[src/rtl/ws2812_driver.sv]
// rtl/ws2812_driver.sv - WS2812 one-wire serial encoder with a one-pixel holding register
// Encodes 24-bit pixels MSB first and appends the latch low period at frame end.
module ws2812_driver #(
    parameter int T0H_CYC = 20,
    parameter int T1H_CYC = 40,
    parameter int BIT_CYC = 62,
    parameter int RET_CYC = 2600
) (
    input  logic        i_clk,
    input  logic        i_rst,
    input  logic [23:0] i_data,
    input  logic        i_valid,
    input  logic        i_last,
    output logic        o_ready,
    output logic        o_serial,
    output logic        o_busy,
    output logic        o_underrun
);
    localparam int MAX_CYC = (BIT_CYC > RET_CYC) ? BIT_CYC : RET_CYC;
    localparam int CW      = $clog2(MAX_CYC + 1);

    typedef enum logic [1:0] {IDLE, HIGH, LOW, RET} state_t;

    state_t        state, state_nxt;
    logic [23:0]   hold_data;
    logic          hold_last;
    logic          hold_full;
    logic [23:0]   shift;
    logic          cur_last;
    logic [4:0]    bit_cnt;
    logic [CW-1:0] cyc_cnt;
    logic [CW-1:0] high_end;
    logic [CW-1:0] low_end;
    logic          accept;
    logic          pop;
    logic          shift_bit;
    logic          cnt_clr;

    assign accept   = i_valid && !hold_full;
    assign o_ready  = !hold_full;
    assign o_busy   = (state != IDLE);

    // Terminal counts of the current bit's high and low phases, chosen by its value.
    assign high_end = shift[23] ? CW'(T1H_CYC - 1) : CW'(T0H_CYC - 1);
    assign low_end  = shift[23] ? CW'(BIT_CYC - T1H_CYC - 1) : CW'(BIT_CYC - T0H_CYC - 1);

    always_ff @(posedge i_clk or posedge i_rst) begin
        if (i_rst) begin
            state <= IDLE;
        end else begin
            state <= state_nxt;
        end
    end

    always_comb begin
        state_nxt  = state;
        pop        = 1'b0;
        shift_bit  = 1'b0;
        cnt_clr    = 1'b0;
        o_underrun = 1'b0;
        case (state)
            IDLE: begin
                if (hold_full) begin
                    pop       = 1'b1;
                    cnt_clr   = 1'b1;
                    state_nxt = HIGH;
                end
            end
            HIGH: begin
                if (cyc_cnt == high_end) begin
                    cnt_clr   = 1'b1;
                    state_nxt = LOW;
                end
            end
            LOW: begin
                if (cyc_cnt == low_end) begin
                    cnt_clr = 1'b1;
                    if (bit_cnt != 5'd0) begin
                        shift_bit = 1'b1;
                        state_nxt = HIGH;
                    end else if (cur_last) begin
                        state_nxt = RET;
                    end else if (hold_full) begin
                        pop       = 1'b1;
                        state_nxt = HIGH;
                    end else begin
                        o_underrun = 1'b1;
                        state_nxt  = RET;
                    end
                end
            end
            RET: begin
                if (cyc_cnt == CW'(RET_CYC - 1)) begin
                    cnt_clr   = 1'b1;
                    state_nxt = IDLE;
                end
            end
            default: state_nxt = IDLE;
        endcase
    end

    always_ff @(posedge i_clk or posedge i_rst) begin
        if (i_rst) begin
            o_serial  <= 1'b0;
            cyc_cnt   <= '0;
            bit_cnt   <= 5'd0;
            shift     <= 24'd0;
            cur_last  <= 1'b0;
            hold_data <= 24'd0;
            hold_last <= 1'b0;
            hold_full <= 1'b0;
        end else begin
            // Registered line: high exactly while the FSM occupies HIGH.
            o_serial <= (state_nxt == HIGH);

            if (cnt_clr || state == IDLE) begin
                cyc_cnt <= '0;
            end else begin
                cyc_cnt <= cyc_cnt + 1'b1;
            end

            if (pop) begin
                shift    <= hold_data;
                cur_last <= hold_last;
                bit_cnt  <= 5'd23;
            end else if (shift_bit) begin
                shift   <= {shift[22:0], 1'b0};
                bit_cnt <= bit_cnt - 5'd1;
            end

            if (accept) begin
                hold_data <= i_data;
                hold_last <= i_last;
                hold_full <= 1'b1;
            end else if (pop) begin
                hold_full <= 1'b0;
            end
        end
    end
endmodule

[config.mk]
export PLATFORM = ihp-sg13g2
export DESIGN_NAME = ws2812_driver
export DESIGN_NICKNAME = d
export VERILOG_FILES = /design/src/rtl/ws2812_driver.sv
export SDC_FILE = /design/constraint.sdc
export NUM_CORES = 1
export LEC_CHECK = 0
export ABC_AREA = 1
export ABC_CLOCK_PERIOD_IN_PS = 2000
export BUFFER_PORTS_ARGS = -buffer_cell sg13g2_buf_2
export CAP_MARGIN = 20
export CORE_ASPECT_RATIO = 0.8
export CORE_MARGIN = 20
export CORE_UTILIZATION = 50
export CTS_CLUSTER_DIAMETER = 200
export CTS_CLUSTER_SIZE = 6
export DETAILED_ROUTE_END_ITERATION = 8
export GPL_TIMING_DRIVEN = 0
export PLACE_DENSITY_LB_ADDON = 0.15
export SKIP_LAST_GASP = 1
export SYNTH_ARGS = -nofsm -noshare
export SYNTH_HDL_FRONTEND = slang
export SYNTH_SLANG_ARGS = --single-unit
[constraint.sdc]
create_clock -name i_clk -period 2 [get_ports i_clk]
set_input_delay 0.1 -clock i_clk [delete_from_list [all_inputs] [get_ports i_clk]]
set_output_delay 0.1 -clock i_clk [all_outputs]
set_load 0.01 [all_outputs]
=== Yosys cells after proc, flatten, opt, wreduce, memory -nomap -nowiden ===
Cells that the tools add are included.

* Add/subtract/negate cells: 2
* Eq/ne operators: 7
* Mux-type cells: 34
* Reductions and logical operators: 8

{| class="wikitable"
|+ Operators with widths
! kind !! number
|-
| two-way mux 24 bit || 2
|-
| == test 12 x 6 -> 1 bit || 2
|-
| two-way mux 1 bit || 17
|-
| two-way mux 2 bit || 7
|-
| adder 12 x 1 -> 12 bit (second input constant) || 1
|-
| == test 12 bit (second input constant) || 1
|-
| two-way mux 12 bit || 1
|-
| two-way mux 6 bit || 2
|-
| two-way mux 5 bit || 2
|-
| case mux 2 bit (4 select lines) || 1
|-
| nonzero test 2 bit || 3
|-
| nonzero test 5 bit || 1
|-
| subtractor 5 x 1 -> 5 bit (second input constant) || 1
|-
| == test 2 x 1 -> 1 bit (second input constant) || 2
|-
| == test 2 bit (second input constant) || 2
|-
| case mux 1 bit (4 select lines) || 1
|-
| zero test 2 bit || 1
|-
| case mux 1 bit (2 select lines) || 1
|-
| logical AND 1 bit || 1
|-
| zero test 1 bit || 1
|-
| logical OR 1 bit || 1
|}

* Bits in registers: 71
* Input port bits: 28

=== Depth between registers and ports, before layout ===
Gate-level depths: netlist (run 1).

* Depth in word-level cells: 7
* Depth in mapped cells: 12
* Depth with buffers taken out: 11

=== Worst setup path before layout (run 1) ===
OpenSTA, ideal clock, no wires.

* Path kind: register to register
* From: reg bit_cnt[0]
* To: reg bit_cnt[0]
* Arrival time: 1.008 ns
* Required time: 1.877 ns
* Path slack: 0.870 ns
* Stages on the path, launching flop included: 11
* Path buffers: 2
* Period minus slack after synthesis: 1.130 ns
* Cells stage by stage: dfrbpq_1 nor2_2 nand3_1 nor2_2 nand2_2 nand3_1 buf_2 nand2_2 buf_8 o21ai_1 o21ai_1

* Longest elaborated chain between the ends: 5

{| class="wikitable"
|+ RTL lines
! what !! line !! RTL
|-
| from (decl) || 30 || <nowiki>logic [4:0] bit_cnt;</nowiki>
|-
| from (signal assigned) || 128 || <nowiki>bit_cnt <= bit_cnt - 5'd1;</nowiki>
|-
| parallel branches: the longest is 5 deep, another holds subtractor 5 x 1 -> 5 bit || n/a ||
|}

Parallel ways; which one is timed is not known. The select of a mux whose other input is x is not followed.
A chain may end at the register's enable or synchronous reset.

=== Worst setup path after layout (run 1) ===
* From: reg shift[23]
* To: reg bit_cnt[2]

* Longest elaborated chain between the ends: 5

{| class="wikitable"
|+ RTL lines
! what !! line !! RTL
|-
| from (decl) || 28 || <nowiki>logic [23:0] shift;</nowiki>
|-
| from (signal assigned) || 123 || <nowiki>shift <= hold_data;</nowiki>
|-
| from (signal assigned) || 127 || <nowiki>shift <= {shift[22:0], 1'b0};</nowiki>
|-
| two-way mux 6 bit (*) || 45 || <nowiki>assign low_end = shift[23] ? CW'(BIT_CYC - T1H_CYC - 1) : CW'(BIT_CYC - T0H_CYC - 1);</nowiki>
|-
| == test 12 x 6 -> 1 bit (*) || 76 || <nowiki>if (cyc_cnt == low_end) begin</nowiki>
|-
| two-way mux 1 bit || 76 ||
|-
| case mux 1 bit (2 select lines) / two-way mux 1 bit (equally long branches) || 61 || <nowiki>case (state)</nowiki>
|-
| two-way mux 5 bit / nonzero test 2 bit (equally long branches) || n/a ||
|}

Every way passes the cells marked *; elsewhere a longest branch is shown, timed or not.

==> results of run 1 <==
[per-stage QoR]
step | setup slack [ns] | total power [mW] | TNS (ns) | util (%) | std cells
finish | 0.472 | 3.35 | 0 | 64.1 | 472
global route | 0.318 | 3.47 | 0 | 64.1 | 472
CTS | 0.470 | 3.37 | 0 | 64.0 | 471
detailed placement | 0.500 | 2.33 | 0 | 56.7 | 420
global placement | -0.0896 | 2.32 | -5.10 | 55.0 | 392
floorplan | 0.454 | 2.27 | 0 | - | 361
[power by group]
group	internal, mW	switching [mW]
Combinational	0.118	0.0691
Sequential	2.10	0.0568
Clock	0.616	0.392
[final cells by class]
type	count	share of cell area, %
buffer	21	2.84
clock buffer	17	5.25
clock inverter	9	0.656
inverter	34	2.50
multi-input combinational	235	30.1
sequential	71	46.6
timing repair buffer	85	12.1
[cell families after synthesis]
kind of cell	share of synthesized area, %
AOI/OAI and AO/OA	10.6
xor gates and xnor gates	1.18
buffers and inverters	6.52
DFF	56.8
muxes	5.03
and+or+nand+nor	19.9
[Yosys cell counts (all sizes together), types with 3 or more instances]
| cell type | n |
|---|---|
| inv | 34 |
| nor3 | 13 |
| xnor2 | 4 |
| nand3 | 33 |
| a22oi | 22 |
| nand4 | 3 |
| buf | 21 |
| nor2 | 59 |
| mux2 | 17 |
| nand2 | 25 |
| nand2b | 5 |
| a21oi | 34 |
| and2 | 4 |
| o21ai | 11 |
| dfrbpq | 71 |
[routing by layer]
| layer | wire length [um] | global-route usage [%] | vias up | share of wire [%] |
|---|---|---|---|---|
| Metal1 | - | - | 1484 | - |
| Metal2 | 5830 | 16.7 | 1237 | 53 |
| Metal3 | 4960 | 11.5 | 22 | 45 |
| Metal4 | 127 | 0.0595 | 0 | 1.2 |
| Metal5 | 0 | 0 | - | 0 |
[path summary, 6_finish.rpt]
path / start / to / cells past startpoint
min in group i_clk: i_valid / hold_data[15] / 4
worst max register to register: shift[23] / bit_cnt[2] / 11
worst min register to register: hold_data[18] / hold_data[18] / 2
worst max-delay path: shift[23] / bit_cnt[2] / 11
max in group asynchronous: i_rst / hold_data[7] / 5
worst min-delay path: i_rst / hold_data[23] / 3
[worst reg2reg max path, stage by stage, from the launching register on]
cell      delay [ns]
dfrbpq_1        0.27
xnor2_1         0.13
nor2_1          0.08
nand2_1         0.07
nor2_2          0.10
nand3_1         0.08
buf_2           0.13
nand2_2         0.11
buf_8           0.11
buf_1           0.17
o21ai_1         0.10
o21ai_1         0.06
[state kept, by name (all words and copies together), names as in the netlist]
register	flops
hold_full	1
bit_cnt	5
o_serial	1
cur_last	1
hold_last	1
hold_data	24
state	2
cyc_cnt	12
shift	24
[what timing repair did]
| action | in CTS | in global routing |
|---|---|---|
| endpoints found under the hold margin | 25 | 0 |
| resized for setup | 0 | 0 |
| hold buffers | 25 | 0 |
==> metrics, run 1 <==
chip height=139 um; synth top area cells=dfrbpq_1 (57%), nor2_1 (6.6%), a21oi_1 (5.0%); most used cell, CP=o21ai_1; synth unique cells=24; pin count of the biggest net entering global routing=17; Post-Syn Nets=389; initial antenna violation count=0; worst-margin pin slew=0.252 ns; # rows=25; total gr overflow=0; Final Instance Area=7470 um2; Clock Tree Root=buf_4; commonest non-fill, non-tap cell in the layout=dfrbpq_1; mean area per synthesized cell=17.0 um2; Die W=164 um; synthesized instance count=361; Max-Cap Viols=0; DRC Markers=0; Global Route Usage Sum=6.92%; pwr dens=449 nW/um2; Register Area=3480 um2; startpoint types=flip-flop; worst hold margin=0.164 ns; drt pass-1 iters=4; Crit Path Category=flip-flop to flip-flop; Slew headroom=90.0%; minimum clock period=1.53 ns; CTS tree=done; total clock buffers created by CTS=17; min-delay worst type=input pin to asynchronous set/reset pin; CP peak stage delay=0.27 ns; final setup fails=0; Port Buffer Count=31; DRT Wirelength=10900 um; Synth top area share=56.8%; Max Buffers Root-to-Sink=2; Vias per Instance=5.81; dpl hpwl=8060 um; leakage=314 nW; max-fanout violation count=1; Die Area=22800 um2; post-CTS setup buffers=0; Reg2Reg Setup Slack=0.47 ns; most frequent cells in the layout=dfrbpq_1 (71), nor2_1 (56), inv_1 (42), buf_1 (41), buf_2 (37); cell taking the most area after synthesis=dfrbpq_1; htree depth=4; delay-heaviest family, CP=simple AND/OR/NAND/NOR gates; # diodes=0; Top FF cell, synth=dfrbpq_1; Initial Utilization=52.6%; area of placed instances=6610 um2; synth warn=1; Layout Skew=0.00976 ns; Boundary Pins=32; CP cell instances=xnor2_1, nor2_1, nand2_1, nor2_2, nand3_1, buf_2, nand2_2, buf_8, buf_1, o21ai_1, o21ai_1; CP Data Arrival Time=1.73 ns; Max Freq=0.655 GHz; Final period util=76.4%; peak supply drop=10.1 mV; critical path fanouts, max=8; # clock sinks=71; latest clock arrival within the worst-skew pair=0.34 ns; sequential share of the synthesized area=56.8%; register bit total from synthesis=71; Tap Cells=0; clock slew at reported path FFs=0.03 ns; ANT nets after route=0; area of the core=11700 um2; Filler cells=593; Fin. Hold Viols=0; RSZ-0062 raised after global routing=no; DR WL/cell=23.1 um; Placer Congestion=0.485; global-route wire length before repair=18000 um; CP required=2.20 ns; status=finished, violations left; Crit. End Element=flip-flop; max-slew violations=0; number of DRC markers in iteration 0=153; Buf+Inv Stages, Crit Path=3; Nets=493; area of the multi-input gates=2250 um2; slowest CP cell=dfrbpq_1; Area Growth Syn to Fin=21.9%; post-synthesis instance area=6130 um2; share of cells above drive strength 1=14.2%; failing checks=max-fanout violations; vias in the first global route=2942; vias=2743
Note: power is estimated with default switching activity, not from simulation.
==> inputs of run 2 (changes only) <==
Settings changed: ABC_AREA 1 to 0, ABC_CLOCK_PERIOD_IN_PS 2000 to 1600.
Clock period 2 ns to 1.6 ns, I/O delays scaled along.
==> run 2 against run 1 <==
- the flow still finishes with violations (max-fanout violations)
- clock skew fell by 0.0077 ns
- final area up 8.2%
- first-iteration DRC count is 7.2% lower
- clock power increased by 23%
- maximum frequency up 0.26%
- total power up 87%
- largest power group unchanged
- cell count up 2.3%
- register-to-register slack worse by 0.40 ns
==> metrics, run 2 <==
Register-to-Register Path Depth=11 (unchanged); Synth top cells by count=dfrbpq_1 (71), a22oi_1 (49), nor2_1 (33), inv_1 (31), o21ai_1 (28); Clock Tree Root=buf_4; synth top area cells=dfrbpq_1 (54%), a22oi_1 (8.2%), mux2_1 (7.3%); Synth top area share=53.6% (-3.2 points); Boundary Pins=32 (unchanged); Nets=504 (+2.2%); drt pass-1 iters=4 (unchanged); pin count of the biggest net entering global routing=17 (unchanged); commonest non-fill, non-tap cell in the layout=dfrbpq_1; synth unique cells=31 (+29%); failing checks=max-fanout violations; vias in the first global route=3039 (+3.3%); Die W=167 um (+2.2%); post-synthesis instance area=6490 um2 (+6.0%); placed insts=417 (-0.71%); cell taking the most area after synthesis=dfrbpq_1; Fin. Hold Viols=0 (unchanged); ANT nets after route=0 (unchanged); Die Area=23800 um2 (+4.4%); synthesized instance count=352 (-2.5%); # clock sinks=71 (unchanged); Max-Cap Viols=0 (unchanged); most frequent cells in the layout=dfrbpq_1 (65), a22oi_1 (49), buf_1 (47), inv_1 (40), buf_2 (40); clock slew at reported path FFs=0.03 ns (about the same); Initial Utilization=51.9% (-0.62 points); slowest CP cell=dfrbpq_2; CP cell instances=nor4_2, buf_2, nand4_1, buf_2, buf_1, nor3_2, buf_8, buf_8, buf_4, o21ai_1, a22oi_1; initial antenna violation count=0 (unchanged); startpoint types=flip-flop; Layout Skew=0.00206 ns (-0.00770 ns); CP Data Arrival Time=1.72 ns (about the same); Tap Cells=0 (unchanged); Non-Filler Instances=483 (+2.3%); Max Freq=0.656 GHz (+0.26%); Crit. End Element=flip-flop; # rows=26 (+4.0%); Top FF cell, synth=dfrbpq_1; Placer Congestion=0.487 (+0.37%); Crit Path Category=flip-flop to flip-flop; synth warn=1 (unchanged); # diodes=0 (unchanged); Largest regs=hold_data: 24 flops, shift: 24 flops, cyc_cnt: 12 flops; dpl hpwl=8230 um (+2.1%); CP peak stage delay=0.21 ns (-0.06 ns); Area Growth Syn to Fin=24.4%; max-slew violations=0 (unchanged); DR WL/cell=23.8 um (+2.6%); hold depth=4; DRC Markers=0 (unchanged); RSZ-0062 raised after global routing=yes; chip height=142 um (+2.1%); minimum clock period=1.52 ns (-0.00398 ns); min-delay worst type=input pin to flip-flop; most frequent cell after synthesis=dfrbpq_1; total clock buffers created by CTS=17 (unchanged); vias=2946 (+7.4%); CTS tree=done; area of the core=12500 um2 (+7.2%); number of DRC markers in iteration 0=142 (-7.2%); leakage=338 nW (+7.6%); worst-margin pin slew=0.232 ns (-0.0203 ns); post-place setup slack=-0.182 ns (-0.682 ns); share of cells above drive strength 1=18.6% (+4.4 points); Global Route Usage Sum=6.75% (-0.18 points); sequential share of the synthesized area=53.6% (-3.2 points); pwr dens=776 nW/um2 (+73%); Port Buffer Count=31 (unchanged); Final period util=95.2% (+19 points); Post-Syn Nets=380 (-2.3%); Vias per Instance=6.10 (+5.0%); latest clock arrival within the worst-skew pair=0.33 ns (about the same); global-route wire length before repair=18400 um (+2.3%); status=finished, violations left; DRT Wirelength=11500 um (+5.0%); Max Buffers Root-to-Sink=2 (unchanged); peak supply drop=10.6 mV (+5.3%); Filler cells=602 (+1.5%); max-fanout violation count=1 (unchanged); Slew headroom=90.8% (+0.81 points); htree depth=4 (unchanged); final setup margin=0.0762 ns (-0.396 ns); total gr overflow=0 (unchanged); final core utilization=64.6% (+0.55 points); critical path fanouts, max=8 (unchanged); CP required=1.80 ns (-0.40 ns); mean area per synthesized cell=18.4 um2 (+8.7%); final setup fails=0 (unchanged); register bit total from synthesis=71 (unchanged)
## run 2: cell count changes in the layout (fill, tap and decap cells not counted), sizes merged, moves of 8 or more
cell and change:
a22oi +27, o21ai +17, buf +24, nor3 -9, nor2b +8, nand2 -18, nor2 -26, mux2 +9
a21oi -20, nand3 -27
## run 2: cell families after synthesis
group                     Yosys count  share of synthesized area, %
and+or+nand+nor                    90                          12.8
DFF                                71                          53.6
buffers and inverters              56                          8.38
xor gates and xnor gates           13                          2.91
muxes                              26                          7.27
AOI/OAI and AO/OA                  96                          15.1
## run 2: report_power, final
group          internal [mW]  switching (mW)
logic                  0.734           0.650
clock network          0.769           0.471
registers               3.38           0.262
## run 2: what timing repair did
| action | 4_1_cts | 5_1_grt |
|---|---|---|
| endpoints found under the hold margin | 25 | 0 |
| gates resized for setup | 11 | 16 |
| setup buffers | 6 | 10 |
| pin swaps | 3 | 5 |
| hold buffers | 25 | 0 |
| setup endpoints to repair | 21 | 29 |
## run 2: worst paths after layout
kind / slack [ns] / to / start
worst max-delay path: 0.08 / shift[9] / cyc_cnt[8]
worst min-delay path: 0.1 / hold_data[17] / i_valid
worst max register to register: 0.08 / shift[9] / cyc_cnt[8]
max in group asynchronous: 0.78 / cyc_cnt[5] / i_rst
worst min register to register: 0.30 / shift[23] / hold_data[23]
min in group asynchronous: 0.26 / hold_data[23] / i_rst
## run 2: layer usage
| layer | part of all wire [%] | wire, um | global-route usage, % | vias to the layer above |
|---|---|---|---|---|
| Metal1 | - | - | - | 1559 |
| Metal2 | 50 | 5770 | 15.7 | 1343 |
| Metal3 | 48 | 5510 | 11.7 | 44 |
| Metal4 | 1.8 | 201 | 0 | 0 |
| Metal5 | 0 | 0 | 0 | - |
## run 2: final cells by class
class | count | area (um2) | share of cell area [%]
plain buffers | 24 | 367 | 4.54
clock buffers | 17 | 392 | 4.85
clock inverters | 9 | 49.0 | 0.606
inverters | 31 | 169 | 2.09
multi-input cells | 225 | 2500 | 30.9
flip-flops and latches | 71 | 3490 | 43.2
repair buffers | 106 | 1120 | 13.8
## run 2: metrics by stage
stage	area, um2	TNS, ns	power (mW)	hold WS (ns)
floorplan	6490	0	4.57	0.176
global placement	6770	-30.47	4.84	0.251
detailed placement	7020	-2.88	4.91	0.258
CTS	7970	0	6.25	0.0831
global route	8080	-0.0150	6.57	0.0936
finish	8080	0	6.27	0.0958
## run 2: critical path: cells and delay by family, from the launching register on
family	cells	cell delay, ns
flops	1	0.21
compound gates	2	0.16
simple gates	3	0.40
buf+inv	6	0.63
==> inputs of run 3 (changes only) <==
Settings changed: MAX_ROUTING_LAYER set to Metal4.
==> run 3 against run 2 <==
- the flow still finishes with violations (max-fanout violations)
- global-route usage up 2.7 points
- cell count unchanged
- clock skew about the same
- total power barely moved
- non-clock buffer count is the same
- die area unchanged
- highest routed layer unchanged
- largest cell class unchanged
- critical path type unchanged
- clock power about the same
==> metrics, run 3 (synthesis gave the netlist of run 2 again) <==
status=finished, violations left; failing checks=max-fanout violations; Port Buffer Count=31 (unchanged); Nets=504 (unchanged); Boundary Pins=32 (unchanged); Global Route Usage Sum=9.43% (+2.7 points); Die W=167 um (unchanged); CTS tree=done; max-slew violations=0 (unchanged); Max Freq=0.656 GHz (about the same); min-delay worst type=input pin to flip-flop; peak supply drop=10.7 mV (about the same); CP startpoint=cyc_cnt[8]; # rows=26 (unchanged); post-place setup slack=-0.182 ns (unchanged); final core utilization=64.6% (unchanged); number of DRC markers in iteration 0=150 (+5.6%); Slew headroom=90.6% (-0.12 points); pin count of the biggest net entering global routing=17 (unchanged); Crit Path Category=flip-flop to flip-flop; CP Data Arrival Time=1.72 ns (about the same); total gr overflow=0 (unchanged); # diodes=0 (unchanged); chip height=142 um (unchanged); DRC Markers=0 (unchanged); pwr dens=777 nW/um2 (about the same); RR Endpoint=shift[2]; ANT nets after route=0 (unchanged); slowest CP cell=dfrbpq_2; overall power=6.27 mW (about the same); vias in the first global route=3064 (+0.82%); hold path start=i_valid; Area Growth Syn to Fin=24.4% (unchanged); hold depth=4 (unchanged); Placer Congestion=0.599 (+23%); worst-margin pin slew=0.235 ns (+0.00293 ns); clock slew at reported path FFs=0.03 ns (about the same); Clock Tree Root=buf_4; most frequent cells in the layout=dfrbpq_1 (65), a22oi_1 (49), buf_1 (47), inv_1 (40), buf_2 (40); vias=2920 (-0.88%); dpl hpwl=8230 um (unchanged); Fin. Hold Viols=0 (unchanged); area of the core=12500 um2 (unchanged); Max Buffers Root-to-Sink=2 (unchanged); Tap Cells=0 (unchanged); CP required=1.80 ns (about the same); DR WL/cell=23.7 um (-0.24%); Initial Utilization=51.9% (unchanged); global-route wire length before repair=18400 um (about the same); initial antenna violation count=0 (unchanged); htree depth=4 (unchanged); Endpoint, Worst Hold=hold_data[17]; Final period util=95.2% (about the same); Reg2Reg Setup Slack=0.08 ns (about the same); commonest non-fill, non-tap cell in the layout=dfrbpq_1; RSZ-0062 raised after global routing=yes; final setup fails=0 (unchanged); Largest regs=hold_data: 24 flops, shift: 24 flops, cyc_cnt: 12 flops; CP peak stage delay=0.21 ns (about the same); Crit. End Element=flip-flop; CP cell instances=nor4_2, buf_2, nand4_1, buf_2, buf_1, nor3_2, buf_8, buf_8, buf_4, o21ai_1, a22oi_1; total clock buffers created by CTS=17 (unchanged); leakage=338 nW (unchanged); share of cells above drive strength 1=18.6% (unchanged); Register-to-Register Path Depth=11 (unchanged); latest clock arrival within the worst-skew pair=0.33 ns (about the same); minimum clock period=1.52 ns (+0.0000299 ns); max-fanout violation count=1 (unchanged); critical path fanouts, max=8 (unchanged); worst flop-to-flop path startpoint=cyc_cnt[8]; Max-Cap Viols=0 (unchanged); final setup margin=0.0761 ns (-0.0000299 ns); Die Area=23800 um2 (unchanged); # clock sinks=71 (unchanged); Layout Skew=0.00208 ns (+0.0000207 ns); Vias per Instance=6.05 (-0.88%); DRT Wirelength=11400 um (-0.24%); drt pass-1 iters=4 (unchanged); startpoint types=flip-flop
-- run 3: report_power, final --
| part | switching, mW | internal, mW | total (mW) |
|---|---|---|---|
| clock | 0.472 | 0.769 | 1.24 |
| combinational | 0.652 | 0.734 | 1.39 |
| sequential | 0.263 | 3.38 | 3.65 |
-- run 3: how the worst max path moves through the flow --
stage	end
3_3_place_gp	hold_data[18]
3_5_place_dp	shift[5]
6_report	shift[2]
4_1_cts	shift[11]
2_1_floorplan	bit_cnt[0]
5_1_grt	shift[6]
-- run 3: worst max-delay path, delay by kind of cell (launching register included) --
family / cells / cell delay [ns]
simple gates: 3 / 0.41
flops: 1 / 0.21
compound gates: 2 / 0.16
buf+inv: 6 / 0.62
-- run 3: final cells by class --
cell class              count  area, um2
repair buffers            106       1120
plain buffers              24        367
inverters                  31        169
multi-input cells         225       2500
fillers                   602       4420
clock inverters             9       49.0
clock buffers              17        392
flip-flops and latches     71       3490
-- run 3: timing repair --
item | in CTS | in global routing
pin swaps | 3 | 5
gates cloned | 0 | 0
endpoints found under the setup margin | 21 | 29
hold endpoints to repair | 25 | 0
resized for setup | 11 | 16
hold buffers | 25 | 0
setup buffers | 6 | 10
-- run 3: through the flow --
step / TNS [ns] / area, um2 / hold slack (ns) / cells
floorplan: 0 / 6490 / 0.176 / 352
CTS: 0 / 7970 / 0.0831 / 474
detailed placement: -2.88 / 7020 / 0.258 / 417
global route: -0.0149 / 8080 / 0.0941 / 483
finish: 0 / 8080 / 0.0953 / 483
global placement: -30.47 / 6770 / 0.251 / 383
-- run 3: per-layer routing --
| metal | wire (um) | up-vias | track usage, % |
|---|---|---|---|
| Metal2 | 5860 | 1331 | 15.7 |
| Metal3 | 5470 | 28 | 11.7 |
| Metal4 | 111 | 0 | 0 |
| Metal1 | - | 1561 | - |
| Metal5 | 0 | - | - |
